## src/rtl/pc_fetch_unit.sv

```systemverilog
// PC / instruction-fetch stage feeding the 16-bit imem and the decode register.
// Optional FETCH_COUNT_EN adds o_fetch_cnt, a saturating count of sequential captures.
module pc_fetch_unit #(
    parameter logic [15:0] RESET_PC   = 16'h0000,
    parameter logic [15:0] PC_STEP    = 16'd2,
    parameter int          IMEM_DEPTH = 15
) (
    input  logic        i_clk,
    input  logic        i_rst,
    input  logic        i_stall,
    input  logic        i_branch_en,
    input  logic [15:0] i_branch_off,
    input  logic        i_jump_en,
    input  logic [15:0] i_jump_target,
    input  logic [15:0] i_InstrData,
    output logic [15:0] o_Addr,
    output logic [15:0] o_instr,
    output logic        o_instr_valid,
    output logic [15:0] o_pc_plus2,
`ifdef FETCH_COUNT_EN
    output logic [15:0] o_fetch_cnt,
`endif
    output logic        o_halted
);

    localparam logic [15:0] LAST_PC = 16'(2 * (IMEM_DEPTH - 1));

    typedef enum logic {FETCH, HALT} state_t;

    state_t      state, state_n;
    logic [15:0] pc, pc_n;
    logic [15:0] instr_n;
    logic [15:0] pc_plus2_n;
    logic        valid_n;
    logic        capture;

    assign o_Addr   = pc;
    assign o_halted = (state == HALT);

    always_ff @(posedge i_clk or posedge i_rst) begin
        if (i_rst) begin
            state         <= FETCH;
            pc            <= RESET_PC;
            o_instr       <= 16'h0000;
            o_instr_valid <= 1'b0;
            o_pc_plus2    <= 16'h0000;
        end else begin
            state         <= state_n;
            pc            <= pc_n;
            o_instr       <= instr_n;
            o_instr_valid <= valid_n;
            o_pc_plus2    <= pc_plus2_n;
        end
    end

    // Redirects only count when they come from a live instruction.
    always_comb begin
        state_n    = state;
        pc_n       = pc;
        instr_n    = o_instr;
        pc_plus2_n = o_pc_plus2;
        valid_n    = o_instr_valid;
        capture    = 1'b0;
        unique case (state)
            FETCH: begin
                if (o_instr_valid && i_jump_en) begin
                    pc_n    = i_jump_target & 16'hFFFE;
                    valid_n = 1'b0;
                end else if (o_instr_valid && i_branch_en) begin
                    pc_n    = o_pc_plus2 + (i_branch_off << 1);
                    valid_n = 1'b0;
                end else if (i_stall) begin
                    pc_n = pc;
                end else if (pc > LAST_PC) begin
                    state_n = HALT;
                    valid_n = 1'b0;
                end else begin
                    capture    = 1'b1;
                    instr_n    = i_InstrData;
                    pc_plus2_n = pc + PC_STEP;
                    valid_n    = 1'b1;
                    pc_n       = pc + PC_STEP;
                end
            end
            HALT: begin
                state_n = HALT;
            end
        endcase
    end

`ifdef FETCH_COUNT_EN
    always_ff @(posedge i_clk or posedge i_rst) begin
        if (i_rst)
            o_fetch_cnt <= 16'h0000;
        else if (capture && o_fetch_cnt != 16'hFFFF)
            o_fetch_cnt <= o_fetch_cnt + 16'd1;
    end
`else
    logic unused_capture;
    assign unused_capture = capture;
`endif

endmodule

```

## config.mk

```make
export PLATFORM = ihp-sg13g2
export DESIGN_NAME = pc_fetch_unit
export DESIGN_NICKNAME = d
export VERILOG_FILES = /design/src/rtl/pc_fetch_unit.sv
export SDC_FILE = /design/constraint.sdc
export NUM_CORES = 1
export LEC_CHECK = 0
export BUFFER_PORTS_ARGS = -buffer_cell sg13g2_buf_1
export CORE_MARGIN = 20
export CORE_UTILIZATION = 40
export CTS_CLUSTER_DIAMETER = 30
export CTS_CLUSTER_SIZE = 5
export DETAILED_ROUTE_END_ITERATION = 10
export HOLD_SLACK_MARGIN = 0.08
export PLACE_DENSITY = 0.67
export SLEW_MARGIN = 20
export SYNTH_ARGS = -nofsm -noshare
export SYNTH_HDL_FRONTEND = slang
export SYNTH_SLANG_ARGS = --single-unit
```

## constraint.sdc

```tcl
create_clock -name i_clk -period 2.3 [get_ports i_clk]
set_clock_uncertainty 0.1 [all_clocks]
set_input_delay 0.46 -clock i_clk [delete_from_list [all_inputs] [get_ports i_clk]]
set_output_delay 0.46 -clock i_clk [all_outputs]
set_load 0.05 [all_outputs]
```

; After elaboration in Yosys (flattened, before gate mapping)
; Cells that the tools add are included.
[op_classes]
n_addsub = 2
n_lt_le_gt_ge = 1
eq_ne = 2
mux = 13
bitwise = 5
n_reduce_logical = 5
[op_table]
columns = operator, n
row1 = two-way mux 16 bit, 4
row2 = adder 16 bit, 1
row3 = "adder 16 x 2 -> 16 bit, second input constant", 1
row4 = "greater-than comparator 16 x 5 -> 1 bit, second input constant", 1
row5 = two-way mux 1 bit, 8
row6 = NOT 1 bit, 5
row7 = AND reduction 5 bit, 1
row8 = "inequality test 3 x 1 -> 1 bit, second input constant", 1
row9 = "inequality test 3 bit, second input constant", 1
row10 = AND reduction 3 bit, 1
row11 = logical AND 1 bit, 2
row12 = case mux 1 bit (2 select lines), 1
row13 = AND reduction 2 bit, 1
[word_totals]
register_bits = 50

; Logic depth before layout (Yosys ltp)
; Gate-level depths: netlist of run 1.
[depth]
word_depth = 6
ltp_mapped = 10
ltp_nobuf = 9

; Least setup slack after synthesis of run 1
; No wires, ideal clock.
[synth_path]
path_type = input-to-reg
startpoint = in i_branch_off[2]
endpoint = reg pc[14], in the netlist o_Addr[14]
arrival_ps = 1557
slack_ps = 512
stages = 9
path_buffers = 0
path_cell_list = and3_1 > o21ai_1 > nand4_1 > nand4_1 > nand3_1 > nor4_1 > nor4_2 > xnor2_1 > o21ai_1
[synth_between]
elab_chain_len = 3
[synth_lines]
columns = item, line
row1 = start: declaration, 12  ; input logic [15:0] i_branch_off,
row2 = adder 16 bit, 70  ; pc_n = o_pc_plus2 + (i_branch_off << 1);
row3 = two-way mux 16 bit, 69  ; end else if (o_instr_valid && i_branch_en) begin
row4 = two-way mux 16 bit, 66  ; if (o_instr_valid && i_jump_en) begin
row5 = end signal: assignment, 49  ; pc <= pc_n;
row6 = end: declaration, 31  ; logic [15:0] pc, pc_n;
; No other way between the ends.
; A chain may end at the register's enable or synchronous reset.

; Worst setup path in the final report of run 1
[layout_path]
startpoint = in i_branch_off[1]
endpoint = reg pc[10], in the netlist o_Addr[10]
; The elaborated chain is that of the path after synthesis.

==> results of run 1 <==
[cell usage after synthesis, drive strengths merged]
master and count:
nand4 12, nor3 14, inv 14, xnor2 19, and2 12, a21o 11, or4 1, a221oi 7
nand3 11, xor2 10, and4 2, buf 10, nand2b 4, a21oi 14, or3 3, dfrbpq 50
nor2 25, nand2 21, nor2b 9, mux2 18, or2 4, o21ai 28, and3 2, a22oi 8
nor4 10
[worst reg2reg max path: stages, from the launching register on]
cell      delay [ns]
dfrbpq_1        0.24
a22oi_1         0.13
or4_1           0.29
nand4_1         0.11
nand4_1         0.20
a21o_1          0.17
o21ai_1         0.07
o21ai_1         0.17
xnor2_1         0.13
o21ai_1         0.08
[cells by family after synthesis]
logic type | synth area share, %
AO/OA/AOI/OAI | 13.54
XOR/XNOR | 8.039
buffers and inverters | 2.841
flip-flops | 46.78
multiplexers | 6.237
AND/OR/NAND/NOR | 22.56
[through the flow]
stage          hold WS, ns  total power [mW]  area [um2]  util [%]
2_1_floorplan       0.3221             1.214        5236         -
3_3_place_gp        0.1862             1.251        6082     48.57
3_5_place_dp        0.1910             1.253        6082     48.57
4_1_cts             0.2043             1.602        6245     49.87
5_1_grt             0.2195             1.640        6245     49.87
6_report            0.2007             1.587        6245     49.87
[report_power, final]
part	switching [mW]	internal, mW
combinational	0.0473	0.0337
clock	0.199	0.152
sequential	0.0000000000000000218	1.15
[layer usage]
metal / track usage [%] / share of wire (%) / up-vias
Metal1: - / - / 1436
Metal2: 18.73 / 55 / 1217
Metal3: 10.38 / 43 / 61
Metal4: 0 / 2.5 / 0
Metal5: 0 / 0 / -
[final timing paths]
kind | slack [ns] | cells after the start | startpoint | to
min in group asynchronous | 0.39 | 2 | i_rst | o_pc_plus2[13]
max in group asynchronous | 1.17 | 4 | i_rst | o_instr[15]
hold / removal | 0.20 | 1 | o_pc_plus2[15] | o_pc_plus2[15]
setup reg to reg | 0.50 | 9 | o_pc_plus2[2] | o_Addr[10]
hold reg to reg | 0.20 | 1 | o_pc_plus2[15] | o_pc_plus2[15]
setup / recovery | 0.44 | 10 | i_branch_off[1] | o_Addr[10]
[state kept, by name (all words and copies together), names as in the netlist]
name	flops
o_instr	16
o_halted	1
o_pc_plus2	16
o_Addr	16
o_instr_valid	1
[layout make-up]
| class | instances | share of cell area (%) |
|---|---|---|
| clock inverter | 6 | 0.5230 |
| clock buffer | 9 | 2.092 |
| timing repair buffer | 126 | 14.70 |
| multi-input combinational | 245 | 42.24 |
| inverter | 14 | 1.220 |
| sequential | 50 | 39.22 |
==> out/metrics.yaml, run 1 <==
layout:
  drive_gt1_share_pct: 2.667
  layout_commonest_cell: "buf_1"
  multiInputGateArea_mm2: 0.002638
  area_growth_pct: 19.27
  regArea_mm2: 0.002449
  stdcell_count: 450
  num_antenna_cells: 0
  n_fill_cell: 769
  final_nets: 499
  final_cell_mix: "124 x buf_1, 50 x dfrbpq_1, 28 x o21ai_1"
clock_network:
  cts_setup_buffers: 0
  cts_resized: 0
  cts_root_buf: "buf_4"
  cts_tree: "built"
  hold_buffers: 0
  clock_sinks: 50
  h-tree-depth: 3
  clk_latency_ns: 0.24
  numCtsBuffers: 9
  path_clk_slew_ns: 0.05
  cts_buffer_depth: 2
job:
  maxCapViolations: 0
critical_path:
  critPathMaxStageDelay_ns: 0.29
  path_delay_family: "compound AO/OA/AOI/OAI gates"
  required_ns: 2.31
  cpMostUsedCell: "o21ai_1"
  cp_max_fo: 4
  arrival_ns: 1.87
  crit_path_start_kind: "input port"
  critPathKind: "in2reg"
  cp_slowest_cell: "or4_1"
  crit_path_cell_trace: "buf_1 > a22oi_1 > or4_1 > nand4_1 > nand4_1 > a21o_1 > o21ai_1 > o21ai_1 > xnor2_1 > o21ai_1"
  cp-end-kind: "flop"
  path_buf_inv: 1
die:
  top_level_ports: 103
  nWellTaps: 0
  die_w_um: 154.4
  core.rowCount: 29
  chipHeight_um: 154.4
  die_area_mm2: 0.02384
  core_mm2: 0.01252
  start_util_pct: 41.81
yosys:
  synth_area_mm2: 0.005236
  synth_area_leaders: "dfrbpq_1 47%, mux2_1 6.2%, xnor2_1 5.3%, o21ai_1 4.9%, nor2_1 3.5%"
  synth_seq_cells: 50
  synth_cell_type_count: 26
  syn_inst: 319
  synth_area_leader_cell: "dfrbpq_1"
  yosysTopAreaCellShare_pct: 46.78
  yosys_warnings: 1
  ys_seq_area_share_pct: 46.78
  avgSynthCellArea_um2: 16.41
  syn_nets: 372
global_route:
  grt.total_usage_pct: 7.022
  grt_overflow_total: 0
  grt_pass1_vias: 2748
  grt_pass1_wl_mm: 18.68
  grt_max_degree: 9
  antenna_found_initial: 0
detailed_routing:
  first_iter_violations: 145
  wl_mm: 12.23
  via_count: 2714
  wl_metal2_mm: 6.687
  dr.pass1.iters: 4
  drc: 0
  wl_metal3_mm: 5.241
  via_per_inst: 6.031
  antenna_left: 0
  wl_per_cell_um: 27.18
  metal4_length_um: 303
sta:
  tightest_slew_ns: 0.4198
  fin_crit_sh_pct: 80.66
  tns_ns: 0
  clock.fmax_mhz: 539.1
  grt_setup_unrepaired: "no"
  drv_fanout: 0
  setup_ws_ns: 0.4449
  setup_viol: 0
  maxSlewViolCount: 0
  post-route-min-period_ns: 1.855
  relSlewSlack_pct: 83.26
  hold_viol_final: 0
place:
  pre_cts_ws_ns: 0.2047
  gp_congestion: 0.5237
  dp.cells: 435
  portBuffers: 100
  hpwl_mm: 10.12
power:
  ir_drop_v: 0.002639
  p_per_area_mw_per_mm2: 254.1
  total_leakage_power_nw: 411.4
hold_path:
  hold_path_class: "reg2reg"
run_status:
  status: "complete, no violations"
Note: power is estimated with default switching activity, not from simulation.
==> inputs of run 2 (changes only) <==
Settings changed: ABC_AREA from default to 1, PLACE_DENSITY 0.67 to 0.71.
Clock period 2.3 ns to 1.6 ns, I/O delays scaled along.
==> out/metrics.yaml, run 2 <==
run_status:
  status: "finished, violations left"
  failed_checks: "negative setup slack"
yosys:
  syn_inst: 308  # -3.4%
  yosysTopAreaCellShare_pct: 50.45  # +3.7 points
  synth_area_leaders: "dfrbpq_1 50%, nand2_1 7.5%, mux2_1 7.1%, inv_1 3.7%, nand2_2 3.4%"
  avgSynthCellArea_um2: 15.76  # -4.0%
  synth_cell_type_count: 25  # -3.8%
  ys.flop_type: "dfrbpq_1"
  synth_area_mm2: 0.004855  # -7.3%
  synth_seq_cells: 50  # unchanged
  syn_nets: 361  # -3.0%
  ys_seq_area_share_pct: 50.45  # +3.7 points
  yosys_warnings: 1  # unchanged
  synth.top_cells.by_count: "50 x dfrbpq_1, 50 x nand2_1, 33 x inv_1, 21 x nor2_1, 19 x mux2_1"
  synth_area_leader_cell: "dfrbpq_1"
place:
  gp_congestion: 0.5273  # +0.69%
  portBuffers: 100  # unchanged
  postPlaceCellArea_mm2: 0.006049  # -0.54%
  hpwl_mm: 9.823  # -2.9%
clock_network:
  numCtsBuffers: 9  # unchanged
  h-tree-depth: 3  # unchanged
  clk_latency_ns: 0.24  # about the same
  cts_root_buf: "buf_4"
  cts_buffer_depth: 2  # unchanged
  clock_sinks: 50  # unchanged
  path_clk_slew_ns: 0.05  # about the same
  cts_tree: "built"
global_route:
  grt_pass1_wl_mm: 19.30  # +3.4%
  grt_pass1_vias: 2949  # +7.3%
  grt_max_degree: 9  # unchanged
  antenna_found_initial: 0  # unchanged
  grt_overflow_total: 0  # unchanged
  grt.total_usage_pct: 7.854  # +0.83 points
sta:
  setup_viol: 9  # +9
  setup_ws_ns: -0.2836  # -0.7285 ns
  clock.fmax_mhz: 530.9
  post-route-min-period_ns: 1.884
  hold_viol_final: 0  # unchanged
  fin_crit_sh_pct: 117.7
  maxSlewViolCount: 0  # unchanged
  grt_setup_unrepaired: "yes"
  tightest_slew_ns: 0.2547  # -0.1651 ns
  relSlewSlack_pct: 89.84  # +6.6 points
  drv_fanout: 0  # unchanged
die:
  die_area_mm2: 0.02255  # -5.4%
  core.rowCount: 28  # -3.4%
  core_mm2: 0.01163  # -7.1%
  top_level_ports: 103  # unchanged
  nWellTaps: 0  # unchanged
  start_util_pct: 41.73  # -0.080 points
  chipHeight_um: 150.2  # -2.7%
  die_w_um: 150.2  # -2.7%
critical_path:
  worstSetupStartpoint: "o_pc_plus2[1]"
  cp_max_fo: 3  # -1
  ff2ff_setup_slack_ns: -0.28  # -0.78 ns
  required_ns: 1.63  # -0.68 ns
  critPathKind: "reg2reg"
  endpoint: "o_Addr[13]"
  cp-end-kind: "flop"
  crit_path_start_kind: "flop"
  arrival_ns: 1.91  # +0.04 ns
  rr_worst_depth: 23  # +14
  r2r-end: "o_Addr[13]"
  r2r_start: "o_pc_plus2[1]"
power:
  total_leakage_power_nw: 345.3  # -16%
  power.total_mw: 2.863  # +80%
  ir_drop_v: 0.004587  # +74%
  p_per_area_mw_per_mm2: 435.8  # +72%
layout:
  num_antenna_cells: 0  # unchanged
  design_area_mm2: 0.006570  # +5.2%
  layout_commonest_cell: "buf_1"
  final_cell_mix: "184 x buf_1, 47 x dfrbpq_1, 43 x nand2_1"
  area_growth_pct: 35.31
  final_nets: 566  # +13%
  drive_gt1_share_pct: 11.03  # +8.4 points
detailed_routing:
  wl_metal2_mm: 6.892  # +3.1%
  wl_mm: 12.59  # +2.9%
  drc: 0  # unchanged
  dr.pass1.iters: 4  # unchanged
  antenna_left: 0  # unchanged
  wl_per_cell_um: 24.34  # -10%
  first_iter_violations: 194  # +34%
  via_count: 2834  # +4.4%
  via_per_inst: 5.482  # -9.1%
  wl_metal3_mm: 5.088  # -2.9%
  top_layer_used: "Metal5"
  metal4_length_um: 545  # +80%
hold_path:
  hold_path_class: "in2reg"
  whs_path_depth: 2  # +1
job:
  maxCapViolations: 0  # unchanged
## run 2: cell types whose count changed in the layout (fill, tap and decap cells not counted), sizes merged, moves of 5 or more
cell    before  now
buf        135  210
nand2       21   65
inv         20   39
xnor2       19    3
a21o        11    1
o21ai       28   18
nand4       12    3
nor3        14    5
nor4        10    2
and2        12    5
nand2b       4   11
nand3       11   17
a221oi       7    2
## run 2: cells by family after synthesis
group                     count (synthesis)  share of synthesized area [%]
and+or+nand+nor                         140                          24.59
DFF                                      50                          50.45
AOI/OAI and AO/OA                        48                          9.671
buffers and inverters                    40                          4.896
muxes                                    19                          7.101
xor gates and xnor gates                 11                          3.289
## run 2: worst min-delay path by stage
stage	startpoint	end	slack [ns]
finish	i_InstrData[9]	o_instr[9]	0.16
global route	i_InstrData[0]	o_instr[0]	0.13
CTS	i_InstrData[9]	o_instr[9]	0.15
detailed placement	o_pc_plus2[10]	o_pc_plus2[10]	0.19
global placement	o_pc_plus2[13]	o_pc_plus2[13]	0.18
floorplan	o_pc_plus2[1]	o_pc_plus2[1]	0.28
## run 2: final cells by class
class | instances | area, um2
inverters | 33 | 179.6
fillers | 670 | 5064
flip-flops and latches | 50 | 2455
clock buffers | 9 | 130.6
multi-input cells | 218 | 2223
repair buffers | 201 | 1550
clock inverters | 6 | 32.66
## run 2: routing by layer
metal,vias to the layer above,GRT usage [%]
Metal5,-,0.1128
Metal2,1253,21.11
Metal1,1474,-
Metal4,7,0.04155
Metal3,100,11.32
## run 2: through the flow
step	cells	hold slack (ns)	setup TNS [ns]	utilization (%)	setup slack (ns)
final	517	0.1611	-1.459	56.47	-0.2836
after global routing	517	0.1341	-2.900	56.47	-0.4579
after CTS	533	0.1487	-1.362	56.74	-0.2043
after detailed placement	465	0.1890	-2.203	52.00	-0.4263
after global placement	465	0.1836	-1.678	52.00	-0.3383
after floorplan	308	0.2782	-0.6940	-	-0.2121
## run 2: repair_timing
| item | in CTS | in global routing |
|---|---|---|
| pin swaps | 6 | 13 |
| setup endpoints to repair | 5 | 40 |
| setup buffers | 53 | 7 |
| gates resized for setup | 1 | 20 |
| hold buffers | 0 | 0 |
## run 2: power breakdown
part           switching (mW)  internal, mW  total (mW)
Combinational           0.361         0.162       0.523
Clock                   0.293         0.219       0.512
Sequential             0.0447          1.78        1.83
Total                   0.698          2.16        2.86
## run 2: worst max-delay path, cell delays in order, from the launching register on
cell	delay, ns
dfrbpq_2	0.19
nand2_2	0.05
o21ai_1	0.15
nand2_2	0.08
nand2_2	0.05
nand2_2	0.05
nand2_2	0.05
nand2_2	0.05
nand2_2	0.04
nand2_2	0.07
nand2_2	0.05
nand2_2	0.05
nand3_1	0.05
nand3_1	0.13
nand2b_2	0.06
nand3_1	0.12
nand2_2	0.08
nand2_2	0.05
nand2_2	0.03
nand3_1	0.07
nand2_1	0.06
nand2_2	0.05
nand2_2	0.04
nand2_2	0.05
==> inputs of run 3 (changes only) <==
Settings changed: RECOVER_POWER from default to 50.
==> out/metrics.yaml, run 3 (same netlist as run 2, synthesis figures left out) <==
run_status:
  status: "finished, violations left"
  failed_checks: "negative setup slack"
critical_path:
  crit_path_cell_trace: "nand2_2 > o21ai_1 > nand2_2 > nand2_2 > nand2_2 > nand2_2 > nand2_2 > nand2_2 > nand2_2 > nand2_2 > nand2_2 > nand3_1 > nand3_1 > nand2b_2 > nand3_1 > nand2_2 > nand2_2 > nand2_2 > nand3_1 > nand2_1 > nand2_2 > nand2_2 > nand2_2"
  cp_slowest_cell: "dfrbpq_2"
  cp_max_fo: 3  # unchanged
  path_delay_family: "simple AND/OR/NAND/NOR gates"
  cp-end-kind: "flop"
  r2r_start: "o_pc_plus2[1]"
  critPathMaxStageDelay_ns: 0.19  # about the same
  arrival_ns: 1.92  # about the same
  ff2ff_setup_slack_ns: -0.29  # about the same
  required_ns: 1.63  # about the same
  crit_path_start_kind: "flop"
  critPathKind: "reg2reg"
  path_buf_inv: 0  # unchanged
  worstSetupStartpoint: "o_pc_plus2[1]"
  cpMostUsedCell: "nand2_2"
power:
  p_per_area_mw_per_mm2: 436.7  # +0.20%
  total_leakage_power_nw: 346.5  # +0.34%
  ir_drop_v: 0.004587  # unchanged
place:
  gp_congestion: 0.5273  # unchanged
  postPlaceCellArea_mm2: 0.006049  # unchanged
  hpwl_mm: 9.823  # unchanged
  portBuffers: 100  # unchanged
clock_network:
  cts_buffer_depth: 2  # unchanged
  cts_root_buf: "buf_4"
  numCtsBuffers: 9  # unchanged
  clock_sinks: 50  # unchanged
  cts_tree: "built"
  path_clk_slew_ns: 0.05  # about the same
  clk_latency_ns: 0.24  # about the same
  h-tree-depth: 3  # unchanged
die:
  core.rowCount: 28  # unchanged
  die_area_mm2: 0.02255  # unchanged
  start_util_pct: 41.73  # unchanged
  die_w_um: 150.2  # unchanged
  chipHeight_um: 150.2  # unchanged
  nWellTaps: 0  # unchanged
  core_mm2: 0.01163  # unchanged
  top_level_ports: 103  # unchanged
detailed_routing:
  via_count: 2825  # -0.32%
  drc: 0  # unchanged
  wl_per_cell_um: 24.33  # about the same
  antenna_left: 0  # unchanged
  wl_mm: 12.58  # about the same
  dr.pass1.iters: 4  # unchanged
  first_iter_violations: 195  # +0.52%
  via_per_inst: 5.464  # -0.32%
sta:
  maxSlewViolCount: 0  # unchanged
  fin_crit_sh_pct: 117.9  # +0.14 points
  grt_setup_unrepaired: "yes"
  relSlewSlack_pct: 89.84  # unchanged
  setup_viol: 9  # unchanged
  setup_ws_ns: -0.2858  # -0.002248 ns
  tightest_slew_ns: 0.2547  # unchanged
  drv_fanout: 0  # unchanged
  post-route-min-period_ns: 1.886  # +0.002248 ns
  hold_viol_final: 0  # unchanged
  clock.fmax_mhz: 530.3  # -0.12%
  worst_hold_slack_ns: 0.1611  # -0.000009000 ns
layout:
  layout_commonest_cell: "buf_1"
  final_nets: 566  # unchanged
  num_antenna_cells: 0  # unchanged
  final_cell_mix: "188 x buf_1, 47 x dfrbpq_1, 43 x nand2_1"
  multiInputGateArea_mm2: 0.002223  # unchanged
  n_fill_cell: 669  # -0.15%
  regArea_mm2: 0.002455  # unchanged
  area_growth_pct: 34.87
  design_area_mm2: 0.006548  # -0.33%
  drive_gt1_share_pct: 10.25  # -0.77 points
global_route:
  grt_pass1_vias: 2949  # unchanged
  grt_overflow_total: 0  # unchanged
  use_metal2_pct: 21.11  # unchanged
  grt_busiest_layer: "Metal2"
  grt.total_usage_pct: 7.854  # unchanged
  grt_use_metal3_pct: 11.32  # unchanged
  antenna_found_initial: 0  # unchanged
  grt_max_degree: 9  # unchanged
  grt_pass1_wl_mm: 19.30  # unchanged
  grt_util_metal4_pct: 0.04155  # unchanged
job:
  maxCapViolations: 0  # unchanged
hold_path:
  min_from: "i_InstrData[9]"
  hold_path_class: "in2reg"
-- run 3: changes by cell type in the layout (fill, tap and decap cells not counted) --
cell   previous run  this run
buf_1           184       188
buf_2            11         8
buf_8             3         2
-- run 3: what timing repair did --
| action | CTS | global route |
|---|---|---|
| setup buffers | 53 | 7 |
| gates resized for setup | 1 | 20 |
| endpoints found under the setup margin | 5 | 40 |
| pin swaps | 6 | 13 |
| hold buffers | 0 | 0 |
-- run 3: stage by stage --
| stage | total power [mW] | utilization [%] | TNS (ns) | setup WS (ns) | cells |
|---|---|---|---|---|---|
| after global routing | 2.967 | 56.29 | -2.900 | -0.4579 | 517 |
| after detailed placement | 2.356 | 52.00 | -2.203 | -0.4263 | 465 |
| final | 2.859 | 56.29 | -1.483 | -0.2858 | 517 |
| after global placement | 2.344 | 52.00 | -1.678 | -0.3383 | 465 |
| after floorplan | 2.184 | - | -0.6940 | -0.2121 | 308 |
| after CTS | 2.870 | 56.74 | -1.362 | -0.2043 | 533 |
-- run 3: power by group --
group | internal (mW) | total (mW) | switching [mW]
sequential | 1.78 | 1.83 | 0.0447
combinational | 0.159 | 0.519 | 0.360
clock | 0.219 | 0.512 | 0.292
-- run 3: path summary, 6_finish.rpt --
| path | depth (start not counted) | end |
|---|---|---|
| min reg2reg | 1 | o_pc_plus2[15] |
| max in group asynchronous | 4 | o_Addr[9] |
| min in group asynchronous | 2 | o_instr[14] |
| max reg2reg | 23 | o_Addr[13] |
| max | 23 | o_Addr[13] |
| min | 2 | o_instr[9] |
-- run 3: area by class of cell --
cell class                 count  area share, %
clock inverter                 6         0.4988
multi-input combinational    218          33.94
clock buffer                   9          1.995
sequential                    50          37.49
inverter                      33          2.743
timing repair buffer         201          23.33
-- run 3: metal layers --
layer	routed length, um	vias up	share of wire, %
Metal1	-	1474	-
Metal2	6896	1248	55
Metal3	5088	96	40
Metal4	535	7	4.3
Metal5	59	-	0.47
